[src/rtl/imem_fetch_ctrl.sv]
// Fetch sequencer: owns the PC, tracks one instruction-memory read in flight and
// hands instructions to decode. Optional perf counters: IMEM_FETCH_CTRL_PERF_EN.
module imem_fetch_ctrl #(
    parameter int              PC_W     = 64,
    parameter int              INSTR_W  = 32,
    parameter logic [PC_W-1:0] RESET_PC = {PC_W{1'b0}}
) (
    input  logic               clk,
    input  logic               reset,
    input  logic               fetch_en,
    output logic [PC_W-1:0]    imem_pc,
    input  logic [INSTR_W-1:0] imem_instr,
    input  logic               redirect_valid,
    input  logic [PC_W-1:0]    redirect_pc,
    output logic               out_valid,
    input  logic               out_ready,
    output logic [PC_W-1:0]    out_pc,
    output logic [INSTR_W-1:0] out_instr,
    output logic               fault
`ifdef IMEM_FETCH_CTRL_PERF_EN
    ,
    output logic [31:0]        perf_fetched,
    output logic [31:0]        perf_stall
`endif
);

    typedef enum logic [0:0] {
        ST_RUN   = 1'b0,
        ST_FAULT = 1'b1
    } state_t;

    localparam logic [PC_W-1:0] PC_STEP = PC_W'(3'd4);

    state_t               state_r;
    state_t               state_nxt_s;
    logic                 run_s;
    logic                 misaligned_s;
    logic                 issue_s;
    logic                 slot_free_s;

    logic [PC_W-1:0]      pc_r;
    logic                 inflight_r;
    logic [PC_W-1:0]      inflight_pc_r;
    logic                 skid_valid_r;
    logic [PC_W-1:0]      skid_pc_r;
    logic [INSTR_W-1:0]   skid_instr_r;

    assign imem_pc      = pc_r;
    assign misaligned_s = (redirect_pc[1:0] != 2'b00);
    assign slot_free_s  = !out_valid || out_ready;
    // Hold off issue while a return would have nowhere to land.
    assign issue_s      = run_s && fetch_en && !redirect_valid && !skid_valid_r &&
                          !(inflight_r && out_valid && !out_ready);

    // State register.
    always_ff @(posedge clk or posedge reset) begin
        if (reset) begin
            state_r <= ST_RUN;
        end else begin
            state_r <= state_nxt_s;
        end
    end

    // Next-state logic: only a redirect moves between RUN and FAULT.
    always_comb begin
        state_nxt_s = state_r;
        if (redirect_valid) begin
            if (misaligned_s) begin
                state_nxt_s = ST_FAULT;
            end else begin
                state_nxt_s = ST_RUN;
            end
        end else begin
            state_nxt_s = state_r;
        end
    end

    // State decode outputs.
    always_comb begin
        run_s = 1'b0;
        fault = 1'b0;
        case (state_r)
            ST_RUN:   run_s = 1'b1;
            ST_FAULT: fault = 1'b1;
            default: begin
                run_s = 1'b0;
                fault = 1'b1;
            end
        endcase
    end

    // PC, in-flight tracking, output slot and skid buffer.
    always_ff @(posedge clk or posedge reset) begin
        if (reset) begin
            pc_r          <= RESET_PC;
            inflight_r    <= 1'b0;
            inflight_pc_r <= {PC_W{1'b0}};
            out_valid     <= 1'b0;
            out_pc        <= {PC_W{1'b0}};
            out_instr     <= {INSTR_W{1'b0}};
            skid_valid_r  <= 1'b0;
            skid_pc_r     <= {PC_W{1'b0}};
            skid_instr_r  <= {INSTR_W{1'b0}};
        end else begin
            inflight_r <= issue_s;
            if (issue_s) begin
                inflight_pc_r <= pc_r;
                pc_r          <= pc_r + PC_STEP;
            end
            if (redirect_valid) begin
                // Flush everything from the old stream, including this cycle's return.
                pc_r         <= redirect_pc;
                out_valid    <= 1'b0;
                skid_valid_r <= 1'b0;
            end else if (slot_free_s) begin
                if (skid_valid_r) begin
                    out_valid    <= 1'b1;
                    out_pc       <= skid_pc_r;
                    out_instr    <= skid_instr_r;
                    skid_valid_r <= inflight_r;
                    skid_pc_r    <= inflight_pc_r;
                    skid_instr_r <= imem_instr;
                end else if (inflight_r) begin
                    out_valid <= 1'b1;
                    out_pc    <= inflight_pc_r;
                    out_instr <= imem_instr;
                end else begin
                    out_valid <= 1'b0;
                end
            end else if (inflight_r) begin
                skid_valid_r <= 1'b1;
                skid_pc_r    <= inflight_pc_r;
                skid_instr_r <= imem_instr;
            end
        end
    end

`ifdef IMEM_FETCH_CTRL_PERF_EN
    // Accepted-instruction and back-pressure counters, free-running modulo 2^32.
    always_ff @(posedge clk or posedge reset) begin
        if (reset) begin
            perf_fetched <= 32'd0;
            perf_stall   <= 32'd0;
        end else begin
            if (out_valid && out_ready) begin
                perf_fetched <= perf_fetched + 32'd1;
            end
            if (out_valid && !out_ready) begin
                perf_stall <= perf_stall + 32'd1;
            end
        end
    end
`endif

endmodule

[config.mk]
export PLATFORM = ihp-sg13g2
export DESIGN_NAME = imem_fetch_ctrl
export DESIGN_NICKNAME = d
export VERILOG_FILES = /design/src/rtl/imem_fetch_ctrl.sv
export SDC_FILE = /design/constraint.sdc
export NUM_CORES = 1
export LEC_CHECK = 0
export ABC_AREA = 1
export BUFFER_PORTS_ARGS = -buffer_cell sg13g2_buf_1
export CORE_MARGIN = 24
export CORE_UTILIZATION = 35
export DETAILED_ROUTE_END_ITERATION = 6
export PLACE_DENSITY = 0.57
export SLEW_MARGIN = 10
export SYNTH_ARGS = -nofsm -noshare
export SYNTH_HDL_FRONTEND = slang
export SYNTH_SLANG_ARGS = --single-unit
[constraint.sdc]
create_clock -name clk -period 9.9 [get_ports clk]
set_clock_uncertainty 0.15 [all_clocks]
set_input_delay 0 -clock clk [delete_from_list [all_inputs] [get_ports clk]]
set_output_delay 0 -clock clk [all_outputs]
set_load 0.005 [all_outputs]
======== Yosys cells after proc, flatten, opt, wreduce, memory -nomap -nowiden ========
Index checks and enable logic that the tools add are counted.
word-level totals
  flip-flop bits (word level) ............. 324
  input port bits ......................... 101
  output and inout port bits .............. 162
  logic and storage cells ................. 54
operators by class
  muxes and demuxes ....................... 21
  bitwise logic cells ..................... 1
  add/subtract/negate cells ............... 1
  eq/ne operators ......................... 1
  reductions and logical operators ........ 20
operators with widths
  operator                 number
  $mux W64                 6
  $mux W32                 4
  $add A64 B3 Y64 const B  1
  $mux W1                  11
  $reduce_bool A2 Y1       5
  $logic_and A1 B1 Y1      6
  $reduce_and A3 Y1        2
  $logic_not A1 Y1         5
  $reduce_bool A3 Y1       1
  $ne A2 B1 Y1 const B     1
  $logic_or A1 B1 Y1       1
  $not A1 Y1               1

======== Longest topological paths before layout ========
Gate-level depths: netlist (run 1).
  depth after elaboration ................. 7
  gate-level depth with buffers ........... 17
  gate-level depth less buffers ........... 16

======== Worst setup path before layout (run 1) ========
OpenSTA, ideal clock, no wires.
  path type ............................... flip-flop to flip-flop
  start point ............................. reg pc_r[3] (netlist: imem_pc[3])
  end point ............................... reg pc_r[56] (netlist: imem_pc[56])
  arrival time ............................ 2.154 ns
  clock period less this slack ............ 2.423 ns
  setup time .............................. 0.119 ns
  data required time ...................... 9.631 ns
  path buffers ............................ 1
  stages on the path, launching flop included .. 18
  path slack .............................. 7.477 ns
  cell sequence ........................... dfrbpq_1 > nand3_1 > nor3_2 > nand4_1 > nor3_2 > nand4_1 > nor3_2 > nand4_1 > nor3_2 > nand4_1 > buf_4 > nor2_2 > nand2_2 > nor2_2 > inv_2 > nand2_2 > nand3_1 > nand2_1
between the ends
  longest elaborated chain between the ends .. 3
RTL lines
  item                      line  text
  start: declaration        41    logic [PC_W-1:0] pc_r;
  start signal: assignment  108   pc_r <= pc_r + PC_STEP;
  start signal: assignment  112   pc_r <= redirect_pc;
  $add A64 B3 Y64           108
  $mux W64                  106   if (issue_s) begin
  $mux W64                  110   if (redirect_valid) begin
No other way between the ends. The select of a mux whose other input is x is not followed.
A chain may end at the register's enable or synchronous reset.

======== Worst setup path in the final report (run 1) ========
Ends and elaborated chain as after synthesis.

==> results.cfg, run 1 <==
[run_status]
status = finished clean

[layout]
fin_cells = 2046
mostFrequentLayoutCells = buf_1 (438), dfrbpq_1 (324), nand2_1 (310)
area_delta_synth_final_pct = 25.2
nFillCells = 4459
drive_gt1_share_pct = 3.57
postLayoutCoreUtil_pct = 44.4
final_area_um2 = 33400
layout.nets = 2141
n_antenna_cell = 0
final_common_cell = buf_1

[sta]
fin_crit_ns = 3.44
tightestPinTransition_ns = 0.452
finalWorstSetupSlack_ns = 6.46
setup_viol = 0
slew_headroom_pct = 82.0
whs_ns = 0.0786
fmax_mhz = 290
maxSlewViolCount = 0
rsz0062_at_grt = no
period_share_pct = 34.8
drv_fanout = 0
hold_viol_final = 0
finalSetupTns_ns = 0

[die]
io_pins = 263
dieArea_um2 = 105000
core_area_um2 = 75100
fp.dieH_um = 324
dieWidth_um = 324
taps = 0
row_count = 72
initial_core_util_pct = 35.5

[critical_path]
crit_start = imem_pc[3]
cp-start-kind = register
cp.required_ns = 9.97
critPathArrivalTime_ns = 3.51
path_class = register to register
critPathCaptureType = register
r2r_start = imem_pc[3]
cp_max_fo = 7

[global_routing]
grt_pass1_vias = 12759
gr-total-overflow = 0
grt_start_max_net_pins = 9
track_usage_pct = 7.42
antenna_found_initial = 0
grt_pass1_wl_um = 92300

[clock_network]
cts_setup_buffers = 0
cts_hold_buf = 116
cts_inserted_buffers = 50
clk_latency_ns = 0.34
ctsHtreeMaxLevel = 3
cts-root-buf = buf_8
cts_num_sinks = 324
tritoncts = done
clockBufferDepth = 3
path_clk_slew_ns = 0.03
cts_resized = 0

[route]
vias = 12157
wire_per_inst_um = 29.8
drt-metal2-wl_um = 31300
via_per_inst = 5.94
drt_pass1_iterations = 4
dr.first_iter.drc_count = 747
drc = 0
totalWireLength_um = 61000
wl_metal3_um = 28600
drt.antenna.violating_nets = 0
dr_wl_metal4_um = 1170

[placed_design]
dpl_cell_area_um2 = 29100
dpl.cell_count = 1872
hpwl_um = 47500
gp_congestion = 0.555
post-place-ws_ns = 6.50
io_buffers = 262

[hold_path]
min_from = imem_instr[29]
min_path_type = input pin to register

[synthesis]
synth_cell_types = 28
ys.warnings.count = 1
synth_area_per_cell_um2 = 17.4
yosysSeqAreaShare_pct = 59.5
postSynthRegisterBits = 324
syn-cell-area_um2 = 26700
syn_inst = 1532
synth_fp_nets = 1633

[pwr]
irDropWorstVdd_uv = 3320
p_leak_nw = 2830
total_power_mw = 3.85
powerDensity_nw_per_um2 = 115

[job]
maxCapViolations = 0
[per-layer routing]
layer   vias to the layer above  share of wire [%]  global-route usage (%)
Metal5                        -                  0                       0
Metal4                        0                1.9                  0.0636
Metal3                      177                 47                    12.6
Metal2                     5616                 51                    17.5
Metal1                     6364                  -                       -
[cells in the mapped netlist]
cell type / count / area share [%]
nor2_2: 2 / 0.082
and2_1: 1 / 0.034
nor3_2: 8 / 0.49
a21o_1: 5 / 0.24
o21ai_1: 303 / 10
nor3_1: 12 / 0.41
nand3_1: 30 / 1.0
dlygate4sd2_1: 2 / 0.11
nor2b_1: 3 / 0.10
inv_1: 174 / 3.6
mux2_1: 96 / 6.5
nor4_1: 5 / 0.20
a21oi_1: 23 / 0.78
nand3b_1: 1 / 0.048
inv_2: 3 / 0.082
nand2b_1: 4 / 0.14
nand2_1: 310 / 8.4
buf_1: 93 / 2.5
and3_1: 1 / 0.048
xor2_1: 2 / 0.11
nand2_2: 2 / 0.082
a22oi_1: 59 / 2.4
buf_4: 1 / 0.054
buf_8: 2 / 0.18
nor2_1: 33 / 0.90
nand4_1: 13 / 0.53
dfrbpq_1: 324 / 60
xnor2_1: 20 / 1.1
[flip-flops by register name, summed over array words and instances, names as in the netlist]
signal,flops
out_pc,64
skid_instr_r,32
state_r,1
out_valid,1
inflight_r,1
inflight_pc_r,64
out_instr,32
skid_valid_r,1
skid_pc_r,64
imem_pc,64
[where the power goes]
group / switching, mW / internal [mW] / total (mW)
Combinational: 0.223 / 0.218 / 0.442
Sequential: 0.111 / 2.13 / 2.24
Clock: 0.399 / 0.768 / 1.17
[critical path, cell delays in order (launching register included)]
cell and delay (ns):
dfrbpq_1 0.23, nand3_1 0.17, nor3_2 0.16, nand4_1 0.24, nor3_2 0.18, nand4_1 0.25
nor3_2 0.34, nand4_1 0.37, nor3_2 0.24, nand4_1 0.42, nor2_2 0.21, nand2_2 0.11
nor2_2 0.08, inv_2 0.04, nand2_2 0.03, nand3_1 0.07, nand2_1 0.04
[worst paths after layout]
kind                       slack (ns)  depth (start not counted)          endpoint
max in group asynchronous        7.78                          9        out_pc[25]
hold / removal                   0.08                          4  skid_instr_r[29]
hold reg to reg                  0.14                          2     skid_pc_r[25]
setup / recovery                 6.46                         16       imem_pc[56]
min in group asynchronous        0.30                          3  skid_instr_r[31]
setup reg to reg                 6.46                         16       imem_pc[56]
[cell type report]
type	count	area (um2)	share of cell area (%)
clock buffers	57	2390	7.16
clock inverters	1	10.9	0.0326
inverters	177	969	2.90
multi-input cells	933	9060	27.2
flip-flops and latches	324	15900	47.6
repair buffers	554	5070	15.2
[cells by family (layout without fill, tap and decap cells)]
kind of cell,after synthesis,in the layout,share of synthesized area [%]
buf+inv,275,789,6.50
simple gates,425,425,12.5
compound gates,390,390,13.7
mux,96,96,6.53
flops,324,324,59.5
xor+xnor,22,22,1.20
No activity file was read; power rests on OpenSTA's default activity.
==> run 2, diff against run 1 <==
--- a/config.mk
+++ b/config.mk
@@ -5,12 +5,12 @@
 export SDC_FILE = /design/constraint.sdc
 export NUM_CORES = 1
 export LEC_CHECK = 0
-export ABC_AREA = 1
+export ABC_AREA = 0
 export BUFFER_PORTS_ARGS = -buffer_cell sg13g2_buf_1
 export CORE_MARGIN = 24
 export CORE_UTILIZATION = 35
 export DETAILED_ROUTE_END_ITERATION = 6
-export PLACE_DENSITY = 0.57
+export PLACE_DENSITY = 0.59
 export SLEW_MARGIN = 10
 export SYNTH_ARGS = -nofsm -noshare
 export SYNTH_HDL_FRONTEND = slang
==> constraint.sdc (replaced) <==
create_clock -name clk -period 2.75 [get_ports clk]
set_clock_uncertainty 0.15 [all_clocks]
set_input_delay 0 -clock clk [delete_from_list [all_inputs] [get_ports clk]]
set_output_delay 0 -clock clk [all_outputs]
set_load 0.005 [all_outputs]
==> run 2 against run 1 <==
Net effect: flip-flop and latch count stayed put; die area hardly changed; via count shrank 6.7%; wire length fell by 0.63%; core utilization decreased by 0.11 points; synthesized cell count down 13%; maximum frequency increased by 42%; count of clock-buffer cells in the layout stayed put; hold slack got worse by 0.028 ns; final cell count is 9.4% lower; clock power rose to 3.6 times the previous value; register-to-register slack got worse by 6.1 ns.
==> results.cfg, run 2 <==
[run_status]
status = finished clean

[layout]
final_common_cell = buf_1
n_antenna_cell = 0
layout.nets = 1949
area_delta_synth_final_pct = 24.7
fin_cells = 1854
final_area_um2 = 33200
mostFrequentLayoutCells = buf_1 (437), dfrbpq_1 (324), a21oi_1 (196)
drive_gt1_share_pct = 4.58

[critical_path]
r2r_slack_ns = 0.33
r2r_start = imem_pc[13]
r2r-end = imem_pc[56]
cp_max_fo = 8
slowest_stage = dlygate4sd3_1
r2r_cells = 10
path_class = register to register
cp-start-kind = register
cpPeakStageDelay_ns = 0.41
critPathCaptureType = register
crit_path_cell_trace = nand3_1 > nor2_2 > nand4_1 > buf_1 > nor4_2 > buf_2 > a22oi_1 > dlygate4sd3_1 > nand2_1 > dlygate4sd3_1
cp.required_ns = 2.82
critPathArrivalTime_ns = 2.49
cpMostUsedCell = dlygate4sd3_1

[hold_path]
hold_path_depth = 4
min_from = redirect_pc[29]
min_path_type = input pin to register
hold_path_end = imem_pc[29]

[die]
dieArea_um2 = 105000
dieWidth_um = 324
io_pins = 263
core_area_um2 = 75000
fp.dieH_um = 324
initial_core_util_pct = 35.5
row_count = 72
taps = 0

[sta]
period_share_pct = 88.0
hold_viol_final = 0
drv_fanout = 0
maxSlewViolCount = 0
fmax_mhz = 413
whs_ns = 0.0510
rsz0062_at_grt = no
tightestPinTransition_ns = 0.447
finalSetupTns_ns = 0
slew_headroom_pct = 82.2
setup_viol = 0
fin_crit_ns = 2.42

[placed_design]
gp_congestion = 0.556
hpwl_um = 46700
io_buffers = 262
dpl_cell_area_um2 = 28900
dpl.cell_count = 1675

[route]
wire_per_inst_um = 32.7
wl_metal3_um = 28600
drc = 0
drt-metal2-wl_um = 31500
dr.first_iter.drc_count = 511
totalWireLength_um = 60600
vias = 11340
via_per_inst = 6.12
drt_pass1_iterations = 4
dr_wl_metal4_um = 450
drt.antenna.violating_nets = 0
highest_layer = Metal4

[synthesis]
synth_cell_types = 37
synth_top_area_cell = dfrbpq_1
ys.warnings.count = 1
synth_area_per_cell_um2 = 19.9
yosysTopAreaCellShare_pct = 59.6
synthFlopType = dfrbpq_1
syn_inst = 1336
syn-cell-area_um2 = 26600
synthTopCellsByCount = dfrbpq_1 (324), a21oi_1 (196), mux2_1 (159)
synth_fp_nets = 1437
yosysSeqAreaShare_pct = 59.6
synth_area_leaders = dfrbpq_1 (60%), mux2_1 (11%), a21oi_1 (6.7%)
postSynthRegisterBits = 324
yosysMostFrequentCell = dfrbpq_1

[clock_network]
cts-root-buf = buf_8
clk_latency_ns = 0.33
cts_inserted_buffers = 50
clockBufferDepth = 3
tritoncts = done
ctsHtreeMaxLevel = 3
path_clk_slew_ns = 0.03
cts_resized = 0
cts_num_sinks = 324

[pwr]
powerDensity_nw_per_um2 = 406
total_power_mw = 13.5
p_leak_nw = 2850
irDropWorstVdd_uv = 7860

[global_routing]
antenna_found_initial = 0
grt_start_max_net_pins = 9
grt_pass1_wl_um = 90500
gr-total-overflow = 0
track_usage_pct = 7.48
grt_pass1_vias = 12000

[job]
maxCapViolations = 0
## run 2: changes by cell type in the layout (fill, tap and decap cells not counted), sizes merged, moves of 82 or more
| cell | change |
|---|---|
| o21ai | -239 |
| nand2 | -225 |
| a21oi | +173 |
| inv | -167 |
| nor2b | +104 |
| nor2 | +82 |
## run 2: critical path, delay by kind of cell (launching register included)
family	cells	cell delay (ns)
buf+inv	4	1.15
simple gates	5	0.70
flops	1	0.24
compound gates	1	0.07
## run 2: how the worst max path moves through the flow
stage	from	depth (start not counted)	end
2_1_floorplan	reset	1	imem_pc[0]
3_3_place_gp	imem_pc[2]	7	imem_pc[47]
3_5_place_dp	imem_pc[2]	7	imem_pc[61]
4_1_cts	imem_pc[2]	9	imem_pc[56]
5_1_grt	imem_pc[11]	10	imem_pc[56]
6_report	imem_pc[13]	10	imem_pc[56]
## run 2: logic make-up after synthesis
group	count (synthesis)	synth area share, %
xor+xnor	48	2.62
compound gates	271	9.32
buf+inv	114	3.90
mux	160	10.9
flops	324	59.6
simple gates	419	13.7
## run 2: area by class of cell
cell class              instances  area, um2
clock buffers                  57       2390
clock inverters                 1       10.9
fillers                      4321      41800
inverters                      10       59.9
multi-input cells             898       9730
flip-flops and latches        324      15900
repair buffers                564       5170
## run 2: per-layer routing
layer / vias up / global-route usage [%]
Metal4: 0 / 0
Metal1: 5909 / -
Metal5: - / 0
Metal3: 104 / 12.6
Metal2: 5327 / 17.8
## run 2: timing repair
item	4_1_cts	5_1_grt
endpoints found under the hold margin	151	0
hold buffers	115	0
endpoints found under the setup margin	0	1
setup buffers	0	6
## run 2: per-stage QoR
step	setup slack [ns]	utilization, %
4_1_cts	0.194	44.3
5_1_grt	0.132	44.3
2_1_floorplan	0.983	-
3_5_place_dp	0.698	38.6
3_3_place_gp	0.775	38.6
6_report	0.331	44.3
## run 2: power by group
part           switching, mW  internal, mW
logic                  0.665         0.757
clock network           1.41          2.76
registers              0.410          7.48
total                   2.49          11.0
